This design was run with a modified .lib file in place of the original IHP SG13G2 PDK's. Gate delays, capacitances and power were changed (see the excerpt below), so these are not the results of the original IHP SG13G2. The PDK's .lef, .gds and wire RC files are unchanged.

### src/rtl/pc_seq_pkg.sv
// pc_seq_pkg: shared state encoding and default geometry for the PC sequencer.
package pc_seq_pkg;
    localparam int ADDR_W_DEF    = 8;
    localparam int STEP_DEF      = 4;
    localparam int RAS_DEPTH_DEF = 4;
    typedef enum logic [1:0] {RESET_HOLD, RUN, FLUSH, HALTED} pc_state_e;
endpackage

### src/rtl/pc_ras.sv
// pc_ras: circular return-address stack; a push onto a full stack overwrites the oldest entry.
module pc_ras #(
    parameter int DEPTH = 4,
    parameter int W     = 8
) (
    input  logic         clk,
    input  logic         reset,
    input  logic         push,
    input  logic         pop,
    input  logic [W-1:0] push_data,
    output logic [W-1:0] top,
    output logic         empty,
    output logic         overflow
);
    localparam int PW = $clog2(DEPTH);
    logic [W-1:0]  mem_q [DEPTH];
    logic [PW-1:0] ptr_q, ptr_d, ptr_m1, wr_idx;
    logic [PW:0]   cnt_q, cnt_d;
    logic          full, pop_eff, ovf_q, ovf_d;
    always_comb begin
        empty   = cnt_q == '0;
        full    = cnt_q == (PW+1)'(DEPTH);
        pop_eff = pop && !empty;
        ptr_m1  = ptr_q - 1'b1;
        top     = mem_q[ptr_m1];
        // pop-then-push rewrites the popped slot in place
        wr_idx  = pop_eff ? ptr_m1 : ptr_q;
        ptr_d   = reset ? '0 : push ? wr_idx + 1'b1 : wr_idx;
        cnt_d   = reset ? '0 : (push && !pop_eff && !full) ? cnt_q + 1'b1 :
                  (pop_eff && !push) ? cnt_q - 1'b1 : cnt_q;
        ovf_d   = !reset && push && !pop_eff && full;
    end
    always_ff @(posedge clk) begin
        ptr_q <= ptr_d;
        cnt_q <= cnt_d;
        ovf_q <= ovf_d;
        if (push && !reset) mem_q[wr_idx] <= push_data;
    end
    assign overflow = ovf_q;
endmodule

### src/rtl/pc_sequencer.sv
// pc_sequencer: advances, holds or redirects the PC and flushes IF/ID on taken branches.
// Define PC_SEQ_RAS_EN to build the call/return address stack.
module pc_sequencer
    import pc_seq_pkg::*;
#(
    parameter int ADDR_W    = ADDR_W_DEF,
    parameter int STEP      = STEP_DEF,
    parameter int RAS_DEPTH = RAS_DEPTH_DEF
) (
    input  logic              clk,
    input  logic              reset,
    input  logic [ADDR_W-1:0] pc_current,
    input  logic              stall,
    input  logic              branch_valid,
    input  logic [ADDR_W-1:0] branch_target,
    input  logic              branch_link,
    input  logic              branch_return,
    input  logic              halt,
    input  logic              resume,
    output logic              pc_enable,
    output logic [ADDR_W-1:0] pc_next,
    output logic              flush,
    output logic              halted,
    output logic              ras_overflow
);
    pc_state_e         state_q, state_d;
    logic              halted_q, halted_d;
    logic              active, take;
    logic [ADDR_W-1:0] inc, target;
    assign inc = pc_current + ADDR_W'(STEP);
`ifdef PC_SEQ_RAS_EN
    logic              ras_empty;
    logic [ADDR_W-1:0] ras_top;
    pc_ras #(.DEPTH(RAS_DEPTH), .W(ADDR_W)) u_ras (
        .clk       (clk),
        .reset     (reset),
        .push      (take && branch_link),
        .pop       (take && branch_return),
        .push_data (inc),
        .top       (ras_top),
        .empty     (ras_empty),
        .overflow  (ras_overflow)
    );
    assign target = (branch_return && !ras_empty) ? ras_top : branch_target;
`else
    logic unused_ras;
    assign unused_ras   = branch_link ^ branch_return ^ (RAS_DEPTH > 0);
    assign target       = branch_target;
    assign ras_overflow = 1'b0;
`endif
    always_comb begin
        active    = (state_q == RUN) || (state_q == FLUSH);
        // a taken branch overrides stall, so the redirect is never lost
        take      = !reset && active && !halt && branch_valid;
        pc_enable = !reset && active && !halt && (branch_valid || !stall);
        pc_next   = reset ? '0 : take ? target : inc;
        flush     = !reset && (take || state_q == FLUSH);
        state_d   = reset ? RESET_HOLD :
                    (state_q == RESET_HOLD) ? RUN :
                    (state_q == HALTED) ? ((resume && !halt) ? RUN : HALTED) :
                    halt ? HALTED : branch_valid ? FLUSH : RUN;
        halted_d  = state_d == HALTED;
    end
    always_ff @(posedge clk) begin
        state_q  <= state_d;
        halted_q <= halted_d;
    end
    assign halted = halted_q;
endmodule

### config.mk
export PLATFORM = ihp-sg13g2
export DESIGN_NAME = pc_sequencer
export DESIGN_NICKNAME = d
export VERILOG_FILES = /design/src/rtl/pc_seq_pkg.sv /design/src/rtl/pc_ras.sv /design/src/rtl/pc_sequencer.sv
export SDC_FILE = /design/constraint.sdc
export NUM_CORES = 1
export LEC_CHECK = 0
export BUFFER_PORTS_ARGS = -buffer_cell sg13g2_buf_2
export CAP_MARGIN = 20
export CORE_AREA = 22 22 85 88
export DETAILED_ROUTE_END_ITERATION = 8
export DIE_AREA = 0 0 107 110
export LIB_FILES = /design/modified/sg13g2_stdcell_typ_1p20V_25C.lib
export SETUP_SLACK_MARGIN = 0.2
export SYNTH_ARGS = -nofsm -noshare
export SYNTH_HDL_FRONTEND = slang
export SYNTH_SLANG_ARGS = --single-unit
### constraint.sdc
create_clock -name clk -period 1.1 [get_ports clk]
set_input_delay 0.055 -clock clk [delete_from_list [all_inputs] [get_ports clk]]
set_output_delay 0.055 -clock clk [all_outputs]
set_load 0.03 [all_outputs]
### ihp-sg13g2_excerpts/config.mk
# From ihp-sg13g2/config.mk (excerpt)
# A value set with ?= is a default, which the design's own settings replace.
export DONT_USE_CELLS += \
sg13g2_lgcp_1 \
sg13g2_sighold \
sg13g2_slgcp_1 \
sg13g2_dfrbp_2
export CORE_MARGIN ?= 17.5
export PLACE_DENSITY ?= 0.65
export MIN_ROUTING_LAYER    ?= Metal2
export MAX_ROUTING_LAYER    ?= Metal5
### ihp-sg13g2_excerpts/tech.lef
# From ihp-sg13g2/lef/sg13g2_tech.lef (excerpt)
LAYER Metal1
  TYPE ROUTING ;
  DIRECTION HORIZONTAL ;
  PITCH 0.42 ;
  WIDTH 0.16 ;
END Metal1
LAYER Metal2
  TYPE ROUTING ;
  DIRECTION VERTICAL ;
  PITCH 0.48 ;
  WIDTH 0.20 ;
END Metal2
LAYER Metal3
  TYPE ROUTING ;
  DIRECTION HORIZONTAL ;
  PITCH 0.42 ;
  WIDTH 0.20 ;
END Metal3
LAYER Metal4
  TYPE ROUTING ;
  DIRECTION VERTICAL ;
  PITCH 0.48 ;
  WIDTH 0.20 ;
END Metal4
LAYER Metal5
  TYPE ROUTING ;
  DIRECTION HORIZONTAL ;
  PITCH 0.42 ;
  WIDTH 0.20 ;
END Metal5
# From ihp-sg13g2/lef/sg13g2_stdcell.lef (excerpt)
SITE CoreSite
  CLASS CORE ;
  SIZE 0.48 BY 3.78 ;
END CoreSite
### ihp-sg13g2_excerpts/setRC.tcl
# From ihp-sg13g2/setRC.tcl (excerpt)
# Resistance in kohm and capacitance in pF, per um of wire. Final timing uses extracted values instead.
set_layer_rc -layer Metal2 -resistance 2.53519E-03 -capacitance 1.69121E-04
set_layer_rc -layer Metal3 -resistance 1.54329E-03 -capacitance 1.82832E-04
set_layer_rc -layer Metal4 -resistance 6.31424E-04 -capacitance 1.66454E-04
set_layer_rc -layer Metal5 -resistance 6.84051E-04 -capacitance 8.57431E-05
set_wire_rc -signal -resistance 2.07259E-03 -capacitance 1.73072E-04
set_wire_rc -clock -resistance 2.48603E-03 -capacitance 1.44812E-04
### ihp-sg13g2_excerpts/modified/cells.lib
/* modified .lib (not the original values) */
/* Excerpt of the modified library that the flow read. It holds, for a selection of cell families,
   the type with the most total area after synthesis (run 1). Some cells of the worst setup path
   after layout (run 1) are included. Some of that path's arcs have their delay table, with only the
   index points near the path's slews and loads. Where several tables fit an arc's edges, the
   slowest sets its delay; tables that set no delay on this path are left out. The other tables are
   samples, cut to their first index points. Other cells, attributes and tables are omitted. */
/* /design/modified/sg13g2_stdcell_typ_1p20V_25C.lib (modified) */
library (sg13g2_stdcell_typ_1p20V_25C) {
  delay_model : table_lookup;
  capacitive_load_unit (1,pf);
  leakage_power_unit : "1pW";
  time_unit : "1ns";
  voltage_unit : "1V";
  nom_voltage : 1.2;
  power_lut_template (POWER_7x7ds1) {
    variable_1 : input_transition_time;
    variable_2 : total_output_net_capacitance;
  }
  lu_table_template (TIMING_DELAY_7x7ds1) {
    variable_1 : input_net_transition;
    variable_2 : total_output_net_capacitance;
  }
  power_lut_template (passive_POWER_7x1ds1) {
    variable_1 : input_transition_time;
  }
  cell (sg13g2_a21oi_1) {
    area : 9.072;
    cell_leakage_power : 138.517;
    pin (Y) {
      direction : "output";
      function : "!((A1*A2)+B1)";
      max_capacitance : 0.3;
      internal_power () {
        related_pin : "B1";
        rise_power (POWER_7x7ds1) {
          index_1 ("0.0186, 0.0966");
          index_2 ("0.001, 0.0234");
          values ( \
            "0.00240321, 0.0028827", \
            "0.00233951, 0.00261601" \
          );
        }
      }
    }
    pin (A1) {
      direction : "input";
      capacitance : 0.00304406;
    }
    pin (A2) {
      direction : "input";
      capacitance : 0.00307998;
    }
    pin (B1) {
      direction : "input";
      capacitance : 0.00290707;
    }
  }
  cell (sg13g2_a21oi_2) {
    area : 14.5152;
    pin (Y) {
      direction : "output";
      function : "!((A1*A2)+B1)";
      max_capacitance : 0.6;
      timing () {
        related_pin : "B1";
        timing_sense : negative_unate;
        timing_type : combinational;
        when : "(A1 * !A2)";
        cell_fall (TIMING_DELAY_7x7ds1) {
          index_1 ("0.0186, 0.0966, 0.174");
          index_2 ("0.001, 0.0468, 0.078");
          values ( \
            "0.0382775, 0.141168, 0.207271", \
            "0.0753732, 0.229177, 0.30105", \
            "0.0951063, 0.29487, 0.379378" \
          );
        }
      }
    }
    pin (A1) {
      direction : "input";
      capacitance : 0.00587117;
    }
    pin (A2) {
      direction : "input";
      capacitance : 0.00614108;
    }
    pin (B1) {
      direction : "input";
      capacitance : 0.00569651;
    }
  }
  cell (sg13g2_and4_1) {
    area : 14.5152;
    cell_leakage_power : 244.573;
    pin (X) {
      direction : "output";
      function : "(A*B*C*D)";
      max_capacitance : 0.3;
      timing () {
        related_pin : "A";
        timing_sense : positive_unate;
        timing_type : combinational;
        cell_rise (TIMING_DELAY_7x7ds1) {
          index_1 ("0.0186, 0.0966, 0.174");
          index_2 ("0.001, 0.0234");
          values ( \
            "0.127437, 0.220248", \
            "0.161123, 0.254703", \
            "0.188636, 0.283242" \
          );
        }
      }
    }
    pin (A) {
      direction : "input";
      capacitance : 0.00222758;
    }
    pin (B) {
      direction : "input";
      capacitance : 0.00234604;
    }
    pin (C) {
      direction : "input";
      capacitance : 0.00234172;
    }
    pin (D) {
      direction : "input";
      capacitance : 0.0023492;
    }
  }
  cell (sg13g2_buf_2) {
    area : 9.072;
    pin (X) {
      direction : "output";
      function : "A";
      max_capacitance : 0.6;
      timing () {
        related_pin : "A";
        timing_sense : positive_unate;
        timing_type : combinational;
        cell_fall (TIMING_DELAY_7x7ds1) {
          index_1 ("0.0186, 0.0966, 0.174");
          index_2 ("0.001, 0.0468");
          values ( \
            "0.0616582, 0.123794", \
            "0.098302, 0.16175", \
            "0.122394, 0.187766" \
          );
        }
      }
    }
    pin (A) {
      direction : "input";
      capacitance : 0.00285499;
    }
  }
  cell (sg13g2_buf_4) {
    area : 14.5152;
    pin (X) {
      direction : "output";
      function : "A";
      max_capacitance : 1.2;
      timing () {
        related_pin : "A";
        timing_sense : positive_unate;
        timing_type : combinational;
        cell_fall (TIMING_DELAY_7x7ds1) {
          index_1 ("0.0186, 0.0966");
          index_2 ("0.001, 0.0936, 0.156");
          values ( \
            "0.063069, 0.127912, 0.16368", \
            "0.100844, 0.166706, 0.202631" \
          );
        }
      }
    }
    pin (A) {
      direction : "input";
      capacitance : 0.00403534;
    }
  }
  cell (sg13g2_buf_8) {
    area : 23.5872;
    cell_leakage_power : 1066.74;
    pin (X) {
      direction : "output";
      function : "A";
      max_capacitance : 2.4;
    }
    pin (A) {
      direction : "input";
      capacitance : 0.0093367;
    }
  }
  cell (sg13g2_dfrbpq_1) {
    area : 48.9888;
    cell_leakage_power : 1021.03;
    pin (Q) {
      direction : "output";
      function : "IQ";
      max_capacitance : 0.3;
    }
    pin (CLK) {
      direction : "input";
      capacitance : 0.00315744;
      internal_power () {
        rise_power (passive_POWER_7x1ds1) {
          index_1 ("0.0186, 0.0966, 0.174");
          values ( \
            "0.0183377, 0.0176964, 0.0177403" \
          );
        }
      }
    }
    pin (D) {
      direction : "input";
      capacitance : 0.00161837;
    }
    pin (RESET_B) {
      direction : "input";
      capacitance : 0.00579879;
    }
    ff (IQ,IQN) {
      clear : "RESET_B'";
      clocked_on : "CLK";
      next_state : "D";
    }
  }
  cell (sg13g2_dfrbpq_2) {
    area : 50.8032;
    pin (Q) {
      direction : "output";
      function : "IQ";
      max_capacitance : 0.6;
      timing () {
        related_pin : "CLK";
        timing_sense : non_unate;
        timing_type : rising_edge;
        cell_rise (TIMING_DELAY_7x7ds1) {
          index_1 ("0.0186, 0.0966, 0.174");
          index_2 ("0.001, 0.0468");
          values ( \
            "0.204324, 0.291879", \
            "0.250134, 0.337678", \
            "0.281472, 0.368996" \
          );
        }
      }
    }
    pin (CLK) {
      direction : "input";
      capacitance : 0.00316813;
    }
    pin (D) {
      direction : "input";
      capacitance : 0.00162254;
    }
    pin (RESET_B) {
      direction : "input";
      capacitance : 0.00584902;
    }
    ff (IQ,IQN) {
      clear : "RESET_B'";
      clocked_on : "CLK";
      next_state : "D";
    }
  }
  cell (sg13g2_inv_1) {
    area : 5.4432;
    cell_leakage_power : 64.2633;
    pin (Y) {
      direction : "output";
      function : "!(A)";
      max_capacitance : 0.3;
      timing () {
        related_pin : "A";
        timing_sense : negative_unate;
        timing_type : combinational;
        cell_rise (TIMING_DELAY_7x7ds1) {
          index_1 ("0.0186, 0.0966, 0.174");
          index_2 ("0.001, 0.0234, 0.039");
          values ( \
            "0.0329035, 0.135835, 0.205019", \
            "0.0637334, 0.203806, 0.275747", \
            "0.0791349, 0.257648, 0.337979" \
          );
        }
      }
    }
    pin (A) {
      direction : "input";
      capacitance : 0.00295347;
    }
  }
  cell (sg13g2_nand2_2) {
    area : 10.8864;
    cell_leakage_power : 327.614;
    pin (Y) {
      direction : "output";
      function : "!(A*B)";
      max_capacitance : 0.6;
      timing () {
        related_pin : "A";
        timing_sense : negative_unate;
        timing_type : combinational;
        cell_fall (TIMING_DELAY_7x7ds1) {
          index_1 ("0.0186, 0.0966, 0.174");
          index_2 ("0.001, 0.0468, 0.078");
          values ( \
            "0.0421937, 0.1953, 0.296377", \
            "0.0739696, 0.258225, 0.36053", \
            "0.0918983, 0.312881, 0.421463" \
          );
        }
      }
    }
    pin (A) {
      direction : "input";
      capacitance : 0.0058712;
    }
    pin (B) {
      direction : "input";
      capacitance : 0.00599879;
    }
  }
  cell (sg13g2_nor2_1) {
    area : 7.2576;
    cell_leakage_power : 155.896;
    pin (Y) {
      direction : "output";
      function : "!(A+B)";
      max_capacitance : 0.3;
      timing () {
        related_pin : "A";
        timing_sense : negative_unate;
        timing_type : combinational;
        cell_rise (TIMING_DELAY_7x7ds1) {
          index_1 ("0.0186, 0.0966, 0.174");
          index_2 ("0.001, 0.0234");
          values ( \
            "0.0520154, 0.214417", \
            "0.0813571, 0.25301", \
            "0.0973003, 0.286683" \
          );
        }
      }
    }
    pin (A) {
      direction : "input";
      capacitance : 0.00316231;
    }
    pin (B) {
      direction : "input";
      capacitance : 0.00303582;
    }
  }
  cell (sg13g2_o21ai_1) {
    area : 9.072;
    cell_leakage_power : 127.906;
    pin (Y) {
      direction : "output";
      function : "!((A1+A2)*B1)";
      max_capacitance : 0.3;
      timing () {
        related_pin : "A2";
        timing_sense : negative_unate;
        timing_type : combinational;
        cell_rise (TIMING_DELAY_7x7ds1) {
          index_1 ("0.0186, 0.0966, 0.174");
          index_2 ("0.001, 0.0234");
          values ( \
            "0.0625777, 0.231509", \
            "0.0940502, 0.269631", \
            "0.11614, 0.306871" \
          );
        }
      }
      internal_power () {
        related_pin : "B1";
        rise_power (POWER_7x7ds1) {
          index_1 ("0.0186, 0.0966, 0.174");
          index_2 ("0.001, 0.0234");
          values ( \
            "0.00200232, 0.00260952", \
            "0.00182099, 0.00233046", \
            "0.0019963, 0.00215943" \
          );
        }
      }
    }
    pin (A1) {
      direction : "input";
      capacitance : 0.00310183;
    }
    pin (A2) {
      direction : "input";
      capacitance : 0.00307335;
    }
    pin (B1) {
      direction : "input";
      capacitance : 0.00295286;
    }
  }
  cell (sg13g2_tiehi) {
    area : 7.2576;
    cell_leakage_power : 116.132;
    pin (L_HI) {
      direction : "output";
      function : "1";
    }
  }
  cell (sg13g2_xnor2_1) {
    area : 14.5152;
    cell_leakage_power : 407.063;
    pin (Y) {
      direction : "output";
      function : "!(A^B)";
      max_capacitance : 0.3;
    }
    pin (A) {
      direction : "input";
      capacitance : 0.00494718;
    }
    pin (B) {
      direction : "input";
      capacitance : 0.00447771;
    }
  }
  cell (sg13g2_xor2_1) {
    area : 14.5152;
    pin (X) {
      direction : "output";
      function : "(A^B)";
      max_capacitance : 0.3;
      timing () {
        related_pin : "A";
        timing_sense : positive_unate;
        timing_type : combinational;
        when : "!B";
        cell_rise (TIMING_DELAY_7x7ds1) {
          index_1 ("0.0186, 0.0966");
          index_2 ("0.001, 0.0234, 0.039");
          values ( \
            "0.0847658, 0.242655, 0.349387", \
            "0.128268, 0.285358, 0.392355" \
          );
        }
      }
    }
    pin (A) {
      direction : "input";
      capacitance : 0.00505584;
    }
    pin (B) {
      direction : "input";
      capacitance : 0.00451934;
    }
  }
}
(results with the modified .lib)
== Cells and area after synthesis (run 1), for the excerpt's cell types ==
Cells by type
  dfrbpq_1: count 3, area of all instances 147.0 um^2
  a21oi_1: count 6, area of all instances 54.4 um^2
  o21ai_1: count 6, area of all instances 54.4 um^2
  nor2_1: count 7, area of all instances 50.8 um^2
  a21oi_2: count 3, area of all instances 43.5 um^2
  nand2_2: count 4, area of all instances 43.5 um^2
  xnor2_1: count 3, area of all instances 43.5 um^2
  xor2_1: count 3, area of all instances 43.5 um^2
  buf_8: count 1, area of all instances 23.6 um^2
  inv_1: count 4, area of all instances 21.8 um^2
  and4_1: count 1, area of all instances 14.5 um^2
  buf_4: count 1, area of all instances 14.5 um^2
  tiehi: count 1, area of all instances 7.3 um^2
  other types (10): count 17, area of all instances 148.8 um^2
  total: count 60, area of all instances 711.2 um^2

== Slew, load and delay along the final worst setup path (run 1) ==
With extracted wires. A load is pins plus wire; the timer also models wire resistance, so a delay can differ from the table's value at that load.
Launch
  path kind: flip-flop to output port
  launch clock arrival: 0.1465 ns
Arc by arc
  dfrbpq_2: timing arc CLK->Q, transitions rise->rise, input wire delay 0.0000 ns, input transition 0.0349 ns, fanout 2, load capacitance 0.0107 pF, cell delay 0.2324 ns
  xor2_1: timing arc A->X, transitions rise->rise, input wire delay 0.0002 ns, input transition 0.0439 ns, fanout 1, load capacitance 0.0036 pF, cell delay 0.1174 ns
  buf_2: timing arc A->X, transitions rise->rise, input wire delay 0.0000 ns, input transition 0.0692 ns, fanout 4, load capacitance 0.0233 pF, cell delay 0.1157 ns
  nand2_2: timing arc A->Y, transitions rise->fall, input wire delay 0.0003 ns, input transition 0.0587 ns, fanout 2, load capacitance 0.0093 pF, cell delay 0.0892 ns
  buf_4: timing arc A->X, transitions fall->fall, input wire delay 0.0000 ns, input transition 0.0898 ns, fanout 7, load capacitance 0.0392 pF, cell delay 0.1244 ns
  o21ai_1: timing arc A2->Y, transitions fall->rise, input wire delay 0.0006 ns, input transition 0.0453 ns, fanout 1, load capacitance 0.0068 pF, cell delay 0.1178 ns
  a21oi_2: timing arc B1->Y, transitions rise->fall, input wire delay 0.0001 ns, input transition 0.1098 ns, fanout 1, load capacitance 0.0040 pF, cell delay 0.0894 ns
  buf_2: timing arc A->X, transitions fall->fall, input wire delay 0.0000 ns, input transition 0.0814 ns, fanout 1, load capacitance 0.0343 pF, cell delay 0.1366 ns
End of the path
  arrival: 1.1714 ns
  required time: 1.0450 ns
  slack: -0.1264 ns

(results with the modified .lib)
==> results_dict.tcl, run 1 <==
set metrics [dict create \
    critPathCaptureType "output port" \
    clk_pin_slew_ns 0.03 \
    synthCells 60 \
    timing.critical_path.fanout_max 7 \
    drt_wl_total_mm 2.529 \
    rows 17 \
    final_cell_mix "buf_2 (37), a21oi_2 (8), o21ai_1 (6), buf_1 (6)" \
    routed-wl-metal4_um 33 \
    num_tap_cells 0 \
    ys_seq_elements 3 \
    routabilityCongestion 0.5315 \
    nets 131 \
    synth_top_cell_by_area "dfrbpq_1" \
    r2r_slack_ns -0.02 \
    root_buffer "buf_2" \
    antennaDiodeCount 0 \
    cp_data_arrival_time_ns 1.17 \
    rsz0062_at_grt "true" \
    maxCapViolCount 0 \
    avgSynthCellArea_um2 11.85 \
    worstPathCellList "xor2_1, buf_2, nand2_2, buf_4, o21ai_1, a21oi_2, buf_2" \
    power_leakage_nw 358.4 \
    crit_type "reg -> out" \
    antenna_found_initial 0 \
    dpl.hpwl_mm 2.167 \
    setup_slack_ns -0.1264 \
    synth_area_um2 711.2 \
    die_x_um 107 \
    cts_tree "built" \
    start_util 0.1760 \
    vias 520 \
    clock_path_buffers 2 \
    die_y_um 110 \
    drt_first_pass_iters 4 \
    wl_per_cell_um 23.86 \
    core_um2 4041 \
    drt-initial-drc-count 48 \
    io_buffers 32 \
    grt_max_degree 8 \
    slew_viol_final 0 \
    fin_crit_ns 1.226 \
    wl_metal3_um 871 \
    num_io_pins 36 \
    final_antenna_net_count 0 \
    grt_pass1_wl_mm 3.643 \
    fillers 290 \
    cp-start-kind "flip-flop" \
    cp_slowest_cell "dfrbpq_2" \
    drive_above_1_share 0.5943 \
    cts_max_level 1 \
    status "finished, violations left" \
    area_delta_synth_final_pct 70.15 \
    tightest_slew_ns 0.2594 \
    synth_cell_types 23 \
    relSlewSlack 0.8966 \
    clock_skew_ns 0.004272 \
    cp_common_cell "buf_2" \
    required_ns 1.04 \
    clk_latency_ns 0.15 \
    globalRoute.totalOverflow 0 \
    dp.cells 97 \
    fmax_mhz 815.4 \
    irDropWorstVdd_uv 1304 \
    drv_fanout 0 \
    power.density_nw_per_um2 498.7 \
    layout.cells.most_common "buf_2" \
    post_dp_cell_area_um2 1063 \
    ys_seq_area_frac 0.2066 \
    vias_per_cell 4.906 \
    cts.sinks 3 \
    synthTopCellsByArea "dfrbpq_1 (21%), a21oi_1 (7.7%), o21ai_1 (7.7%)" \
    hold_viol 0 \
    fin_area_um2 1210 \
    dp_slack_ns -0.07625 \
    grt_pass1_vias 526 \
    cpPeakStageDelay_ns 0.23 \
    violations "negative setup slack" \
    yosysWarnings 1 \
    fp.dieArea_um2 11770 \
    wl_metal2_mm 1.624 \
    period_share 1.115 \
    grt_usage 0.03118 \
    hp-class "in -> reg" \
    cts_made_buffers 3 \
    drc_errors 0 \
    setup_tns_ns -1.022 \
    setup_viol 10 \
    yosysTopAreaCellShare 0.2066 \
    fin_cells 106 \
]
## state kept, by name, summed over array words and instances, names as in the netlist
register and count:
halted 1, state_q 2
## report_power, final
group	internal (mW)	switching [mW]	total, mW
Clock	0.0733	0.0425	0.116
Sequential	0.261	0.00227	0.263
Combinational	0.116	0.109	0.225
Total	0.450	0.153	0.604
## Yosys cell counts
library cell	count
nand2_1	4
buf_4	1
and2_1	1
xor2_1	3
nor2_1	7
xnor2_1	3
buf_1	2
nor3_1	2
tielo	1
a21oi_2	3
nand3_1	2
nand4_1	1
nand2b_1	1
nand2_2	4
inv_1	4
a221oi_1	1
tiehi	1
a21oi_1	6
and4_1	1
buf_8	1
dfrbpq_1	3
o21ai_1	6
nor2b_1	2
## path summary, 6_finish.rpt
check,start,endpoint,cells past startpoint
worst max-delay path,state_q[1],pc_next[7],7
worst min-delay path,reset,state_q[0],2
worst max register to register,state_q[1],state_q[1],5
worst min register to register,state_q[0],halted,3
## cell type report
type / instances / area (um2) / area share
Multi-Input combinational cell: 47 / 540.7 / 0.4468
Timing Repair Buffer: 44 / 437.3 / 0.3613
Sequential cell: 3 / 148.8 / 0.1229
Tie cell: 4 / 29.03 / 0.02399
Clock buffer: 3 / 27.22 / 0.02249
Inverter: 4 / 21.77 / 0.01799
Clock inverter: 1 / 5.443 / 0.004498
## cell families (layout without fill, tap and decap cells)
kind of cell	Yosys count	count (layout)	synth area share
AOI/OAI and AO/OA	16	16	0.2347
buffers and inverters	8	52	0.1046
other	2	4	0.02041
DFF	3	3	0.2066
and+or+nand+nor	25	25	0.3112
xor gates and xnor gates	6	6	0.1224
## timing repair
item / CTS / global route
setup buffers: 4 / 1
hold buffers: 0 / 0
endpoints found under the hold margin: 0 / 0
pin swaps: 8 / 6
gates resized for setup: 10 / 7
endpoints found under the setup margin: 13 / 13
## critical path, delay by kind of cell (launching register included)
| kind | cells | cell delay [ns] |
|---|---|---|
| compound gates | 2 | 0.21 |
| buf+inv | 3 | 0.38 |
| simple gates | 1 | 0.09 |
| xor+xnor | 1 | 0.12 |
| flops | 1 | 0.23 |
## per-stage QoR
stage	total power, mW	hold slack [ns]	utilization
2_1_floorplan	0.3777	0.2571	-
3_3_place_gp	0.4499	0.2575	0.2631
3_5_place_dp	0.4547	0.2700	0.2631
4_1_cts	0.5937	0.1167	0.2910
5_1_grt	0.6260	0.1326	0.2995
6_report	0.6036	0.1238	0.2995
## routing by layer
metal | GRT usage | share of wire | up-vias
Metal1 | - | - | 286
Metal2 | 0.09232 | 0.64 | 224
Metal4 | 0 | 0.013 | 0
Metal3 | 0.03854 | 0.34 | 10
Metal5 | 0 | 0 | -
(Power assumes the default switching activity.)
==> run 2: changes to the inputs <==
MAX_ROUTING_LAYER = Metal4   (was default)
(results with the modified .lib)
==> results_dict.tcl, run 2 (synthesis results as in run 1) <==
set metrics [dict create \
    num_tap_cells 0 \
    dpl.hpwl_mm 2.167 \
    routabilityCongestion 0.6603 \
    cp_common_cell "buf_2" \
    start_util 0.1760 \
    cts_made_buffers 3 \
    grt_max_degree 8 \
    setup_tns_ns -0.9931 \
    cts_max_level 1 \
    largest_reg_flops 2 \
    power_uw 601.7 \
    layout.area.seq_um2 148.8 \
    antenna_found_initial 0 \
    clock_skew_ns 0.003763 \
    fin_area_um2 1210 \
    period_share 1.111 \
    tightest_slew_ns 0.2575 \
    cts.sinks 3 \
    regMostFlops "state_q" \
    fillers 290 \
    drt_first_pass_iters 4 \
    final_antenna_net_count 0 \
    maxCapViolCount 0 \
    wl_per_cell_um 23.76 \
    setup_slack_ns -0.1222 \
    hold_viol 0 \
    cp_slowest_cell "dfrbpq_2" \
    io_buffers 32 \
    slew_viol_final 0 \
    drt_wl_total_mm 2.519 \
    post-route-util 0.2995 \
    die_y_um 110 \
    multiInputGateArea_um2 540.7 \
    vias_per_cell 4.792 \
    vias 508 \
    violations "negative setup slack" \
    power_leakage_nw 358.4 \
    relSlewSlack 0.8973 \
    drc_errors 0 \
    grt_pass1_vias 529 \
    rows 17 \
    clk_pin_slew_ns 0.03 \
    drv_fanout 0 \
    min_from "reset" \
    fin_crit_ns 1.222 \
    fin_hold_ws_ns 0.1264 \
    critPathCaptureType "output port" \
    core_um2 4041 \
    fmax_mhz 818.2 \
    cp_data_arrival_time_ns 1.17 \
    nets 131 \
    worstPathCellList "xor2_1, buf_2, nand2_2, buf_2, nand2_2, a21oi_2, buf_2" \
    hp-class "in -> reg" \
    drt-initial-drc-count 47 \
    num_io_pins 36 \
    status "finished, violations left" \
    cp-start-kind "flip-flop" \
    clock_path_buffers 2 \
    crit_type "reg -> out" \
    area_delta_synth_final_pct 70.15 \
    antennaDiodeCount 0 \
    rr_startpoint "state_q[1]" \
    grt_pass1_wl_mm 3.643 \
    post_dp_cell_area_um2 1063 \
    clk_latency_ns 0.14 \
    timing.critical_path.fanout_max 4 \
    rsz0062_at_grt "true" \
    power.density_nw_per_um2 497.2 \
    layout.cells.most_common "buf_2" \
    die_x_um 107 \
    cpPeakStageDelay_ns 0.23 \
    drive_above_1_share 0.5943 \
    grt_usage 0.04318 \
    root_buffer "buf_2" \
    fp.dieArea_um2 11770 \
    final_cell_mix "buf_2 (37), a21oi_2 (8), o21ai_1 (6), buf_1 (6)" \
    required_ns 1.04 \
    setup_viol 10 \
    critPathLaunch "state_q[1]" \
    cts_tree "built" \
    irDropWorstVdd_uv 1304 \
    ctsHoldBuffers 0 \
    globalRoute.totalOverflow 0 \
]
-- run 2: cell counts in the layout (fill, tap and decap cells not counted) --
Identical to the previous run, type by type.
-- run 2: repair_timing --
action / CTS / global route
gates resized for setup: 10 / 7
cloned: 0 / 0
setup buffers: 4 / 1
pin swaps: 8 / 6
endpoints found under the setup margin: 13 / 13
-- run 2: power breakdown --
| group | total [mW] | switching (mW) | internal, mW |
|---|---|---|---|
| combinational | 0.224 | 0.108 | 0.116 |
| clock | 0.114 | 0.0409 | 0.0733 |
| sequential | 0.263 | 0.00229 | 0.261 |
-- run 2: area by class of cell --
cell class / instances / share of cell area
multi-input cells: 47 / 0.4468
repair buffers: 44 / 0.3613
flip-flops and latches: 3 / 0.1229
tie cells: 4 / 0.02399
clock buffers: 3 / 0.02249
inverters: 4 / 0.01799
clock inverters: 1 / 0.004498
-- run 2: worst paths after layout --
path | to | cells past startpoint | slack, ns
worst max-delay path | pc_next[0] | 7 | -0.12
worst min register to register | halted | 3 | 0.52
worst max register to register | state_q[1] | 5 | -0.01
worst min-delay path | state_q[0] | 2 | 0.13
-- run 2: worst max-delay path, delay by kind of cell (launching register included) --
kind	cells	cell delay (ns)
and+or+nand+nor	2	0.15
xor gates and xnor gates	1	0.12
DFF	1	0.23
buffers and inverters	3	0.37
AOI/OAI and AO/OA	1	0.15
-- run 2: routing by layer --
metal,up-vias,part of all wire,wire [um],track usage
Metal1,286,-,-,-
Metal2,212,0.64,1620,0.09232
Metal3,10,0.34,854,0.03854
Metal4,0,0.017,44,0
Metal5,-,0,0,-
-- run 2: per-stage QoR --
stage               worst slack [ns]  std cells
floorplan                   0.001886         62
global placement            -0.03990         97
detailed placement          -0.07625         97
CTS                          -0.1264        105
global route                 -0.1951        106
finish                       -0.1222        106
==> run 3: changes to the inputs <==
CORE_AREA = 20 20 83 86   (was 22 22 85 88)
DIE_AREA = 0 0 103 106   (was 0 0 107 110)
SETUP_SLACK_MARGIN = 0.15   (was 0.2)
(results with the modified .lib)
==> results_dict.tcl, run 3 (synthesis results as in run 1) <==
set metrics [dict create \
    status "finished, violations left" \
    violations "negative setup slack" \
    layout.cells.most_common "buf_2" \
    post-route-util 0.3341 \
    start_util 0.1885 \
    grt_pass1_vias 554 \
    area_delta_synth_final_pct 77.30 \
    cts_tree "built" \
    globalRoute.totalOverflow 0 \
    io_buffers 32 \
    slew_viol_final 0 \
    critPathCaptureType "output port" \
    timing.critical_path.fanout_max 6 \
    largest_reg_flops 2 \
    seqPwrFrac 0.428 \
    pwr-share-comb 0.387 \
    core_um2 3774 \
    cpPeakStageDelay_ns 0.23 \
    setup_slack_ns -0.1962 \
    min_from "reset" \
    cts.sinks 3 \
    fin_hold_ws_ns 0.1015 \
    die_y_um 106 \
    wl_per_cell_um 22.22 \
    setup_viol 11 \
    antennaDiodeCount 0 \
    drt-initial-drc-count 43 \
    grt_pass1_wl_mm 3.715 \
    antenna_found_initial 0 \
    path_buf_inv 2 \
    rows 16 \
    final_cell_mix "buf_2 (36), buf_1 (14), a21oi_2 (9), o21ai_1 (6)" \
    rr_startpoint "state_q[0]" \
    fin_area_um2 1261 \
    vias_per_cell 4.752 \
    r2r_slack_ns -0.04 \
    fillers 274 \
    ctsHoldBuffers 0 \
    hold_viol 0 \
    p_switching_uw 154.8 \
    drt_wl_total_mm 2.511 \
    cts_made_buffers 3 \
    num_io_pins 36 \
    num_tap_cells 0 \
    grt_usage 0.04629 \
    drive_above_1_share 0.5487 \
    critPathLaunch "state_q[1]" \
    hp-class "in -> reg" \
    vias 537 \
    grt_max_degree 9 \
    drc_errors 0 \
    clk_latency_ns 0.14 \
    rsz0062_at_grt "true" \
    regMostFlops "state_q" \
    holdPathEnd "state_q[0]" \
    cts_max_level 1 \
    die_x_um 103 \
    relSlewSlack 0.8762 \
    reg2reg_to "state_q[1]" \
    p_int_uw 458.9 \
    fp.dieArea_um2 10920 \
    crit_family "buffers and inverters" \
    clock_path_buffers 2 \
    period_share 1.178 \
    nets 138 \
    final_antenna_net_count 0 \
    clock_skew_ns 0.001520 \
    ff2ff_path_depth 6 \
    clockPowerShare 0.185 \
    tightest_slew_ns 0.3104 \
    worstHoldPathCells 2 \
    drv_fanout 0 \
    clk_pin_slew_ns 0.03 \
    post_dp_cell_area_um2 1107 \
    cp_slowest_cell "dfrbpq_2" \
    cp-start-kind "flip-flop" \
    power_leakage_nw 318.1 \
    worstPathCellList "xor2_1, buf_1, and2_2, nand2_2, a21oi_2, buf_2" \
    fmax_mhz 771.5 \
    drt_first_pass_iters 4 \
    routabilityCongestion 0.6350 \
    root_buffer "buf_2" \
    power.density_nw_per_um2 487.0 \
    irDropWorstVdd_uv 5944 \
    p_sw_frac 0.2521 \
    maxCapViolCount 0 \
    cp_data_arrival_time_ns 1.24 \
    required_ns 1.04 \
    crit_type "reg -> out" \
    dpl.hpwl_mm 2.119 \
    fin_crit_ns 1.296 \
]
-- run 3: cell count changes in the layout (fill, tap and decap cells not counted), sizes merged --
cell / before / now
buf: 47 / 54
-- run 3: layer usage --
layer,global-route usage,routed length (um),vias to the layer above
Metal1,-,-,301
Metal2,0.08828,1488,232
Metal3,0.04937,1011,4
Metal4,0,11,0
Metal5,-,0,-
-- run 3: repair_timing --
| item | 4_1_cts | 5_1_grt |
|---|---|---|
| setup buffers | 3 | 4 |
| pin swaps | 5 | 3 |
| endpoints found under the setup margin | 11 | 12 |
| gates resized for setup | 9 | 5 |
-- run 3: layout make-up --
| class | instances | area, um2 | share of cell area |
|---|---|---|---|
| multi-input cells | 47 | 542.5 | 0.4302 |
| repair buffers | 51 | 486.3 | 0.3856 |
| flip-flops and latches | 3 | 148.8 | 0.1180 |
| tie cells | 4 | 29.03 | 0.02302 |
| clock buffers | 3 | 27.22 | 0.02158 |
| inverters | 4 | 21.77 | 0.01727 |
| clock inverters | 1 | 5.443 | 0.004317 |
-- run 3: worst max path at each step --
stage               cells past startpoint          to  slack, ns
detailed placement                      5  pc_next[1]      -0.04
global placement                        5  pc_next[0]       0.02
floorplan                               5  pc_next[0]      0.002
CTS                                     7  pc_next[6]      -0.16
finish                                  6  pc_next[1]      -0.20
global route                            7  pc_next[7]      -0.29
-- run 3: power by group through the flow --
stage | clock [mW] | combinational, mW | sequential, mW
after floorplan | 0 | 0.108 | 0.269
after global placement | 0 | 0.196 | 0.265
after detailed placement | 0 | 0.200 | 0.265
after CTS | 0.114 | 0.222 | 0.263
after global routing | 0.126 | 0.252 | 0.263
final | 0.114 | 0.237 | 0.263
-- run 3: through the flow --
stage / instances / setup WS, ns / power [mW] / setup TNS [ns]
after floorplan: 62 / 0.001886 / 0.3777 / 0
after global placement: 102 / 0.02278 / 0.4607 / 0
after detailed placement: 102 / -0.04364 / 0.4652 / -0.07463
after CTS: 109 / -0.1643 / 0.5990 / -1.215
after global routing: 113 / -0.2854 / 0.6415 / -2.479
final: 113 / -0.1962 / 0.6141 / -1.545
-- run 3: worst register-to-register path: cells and delay by family (launching register included) --
family / cells / stage delay (ns)
AOI/OAI and AO/OA: 2 / 0.40
and+or+nand+nor: 1 / 0.06
buffers and inverters: 3 / 0.22
DFF: 1 / 0.22
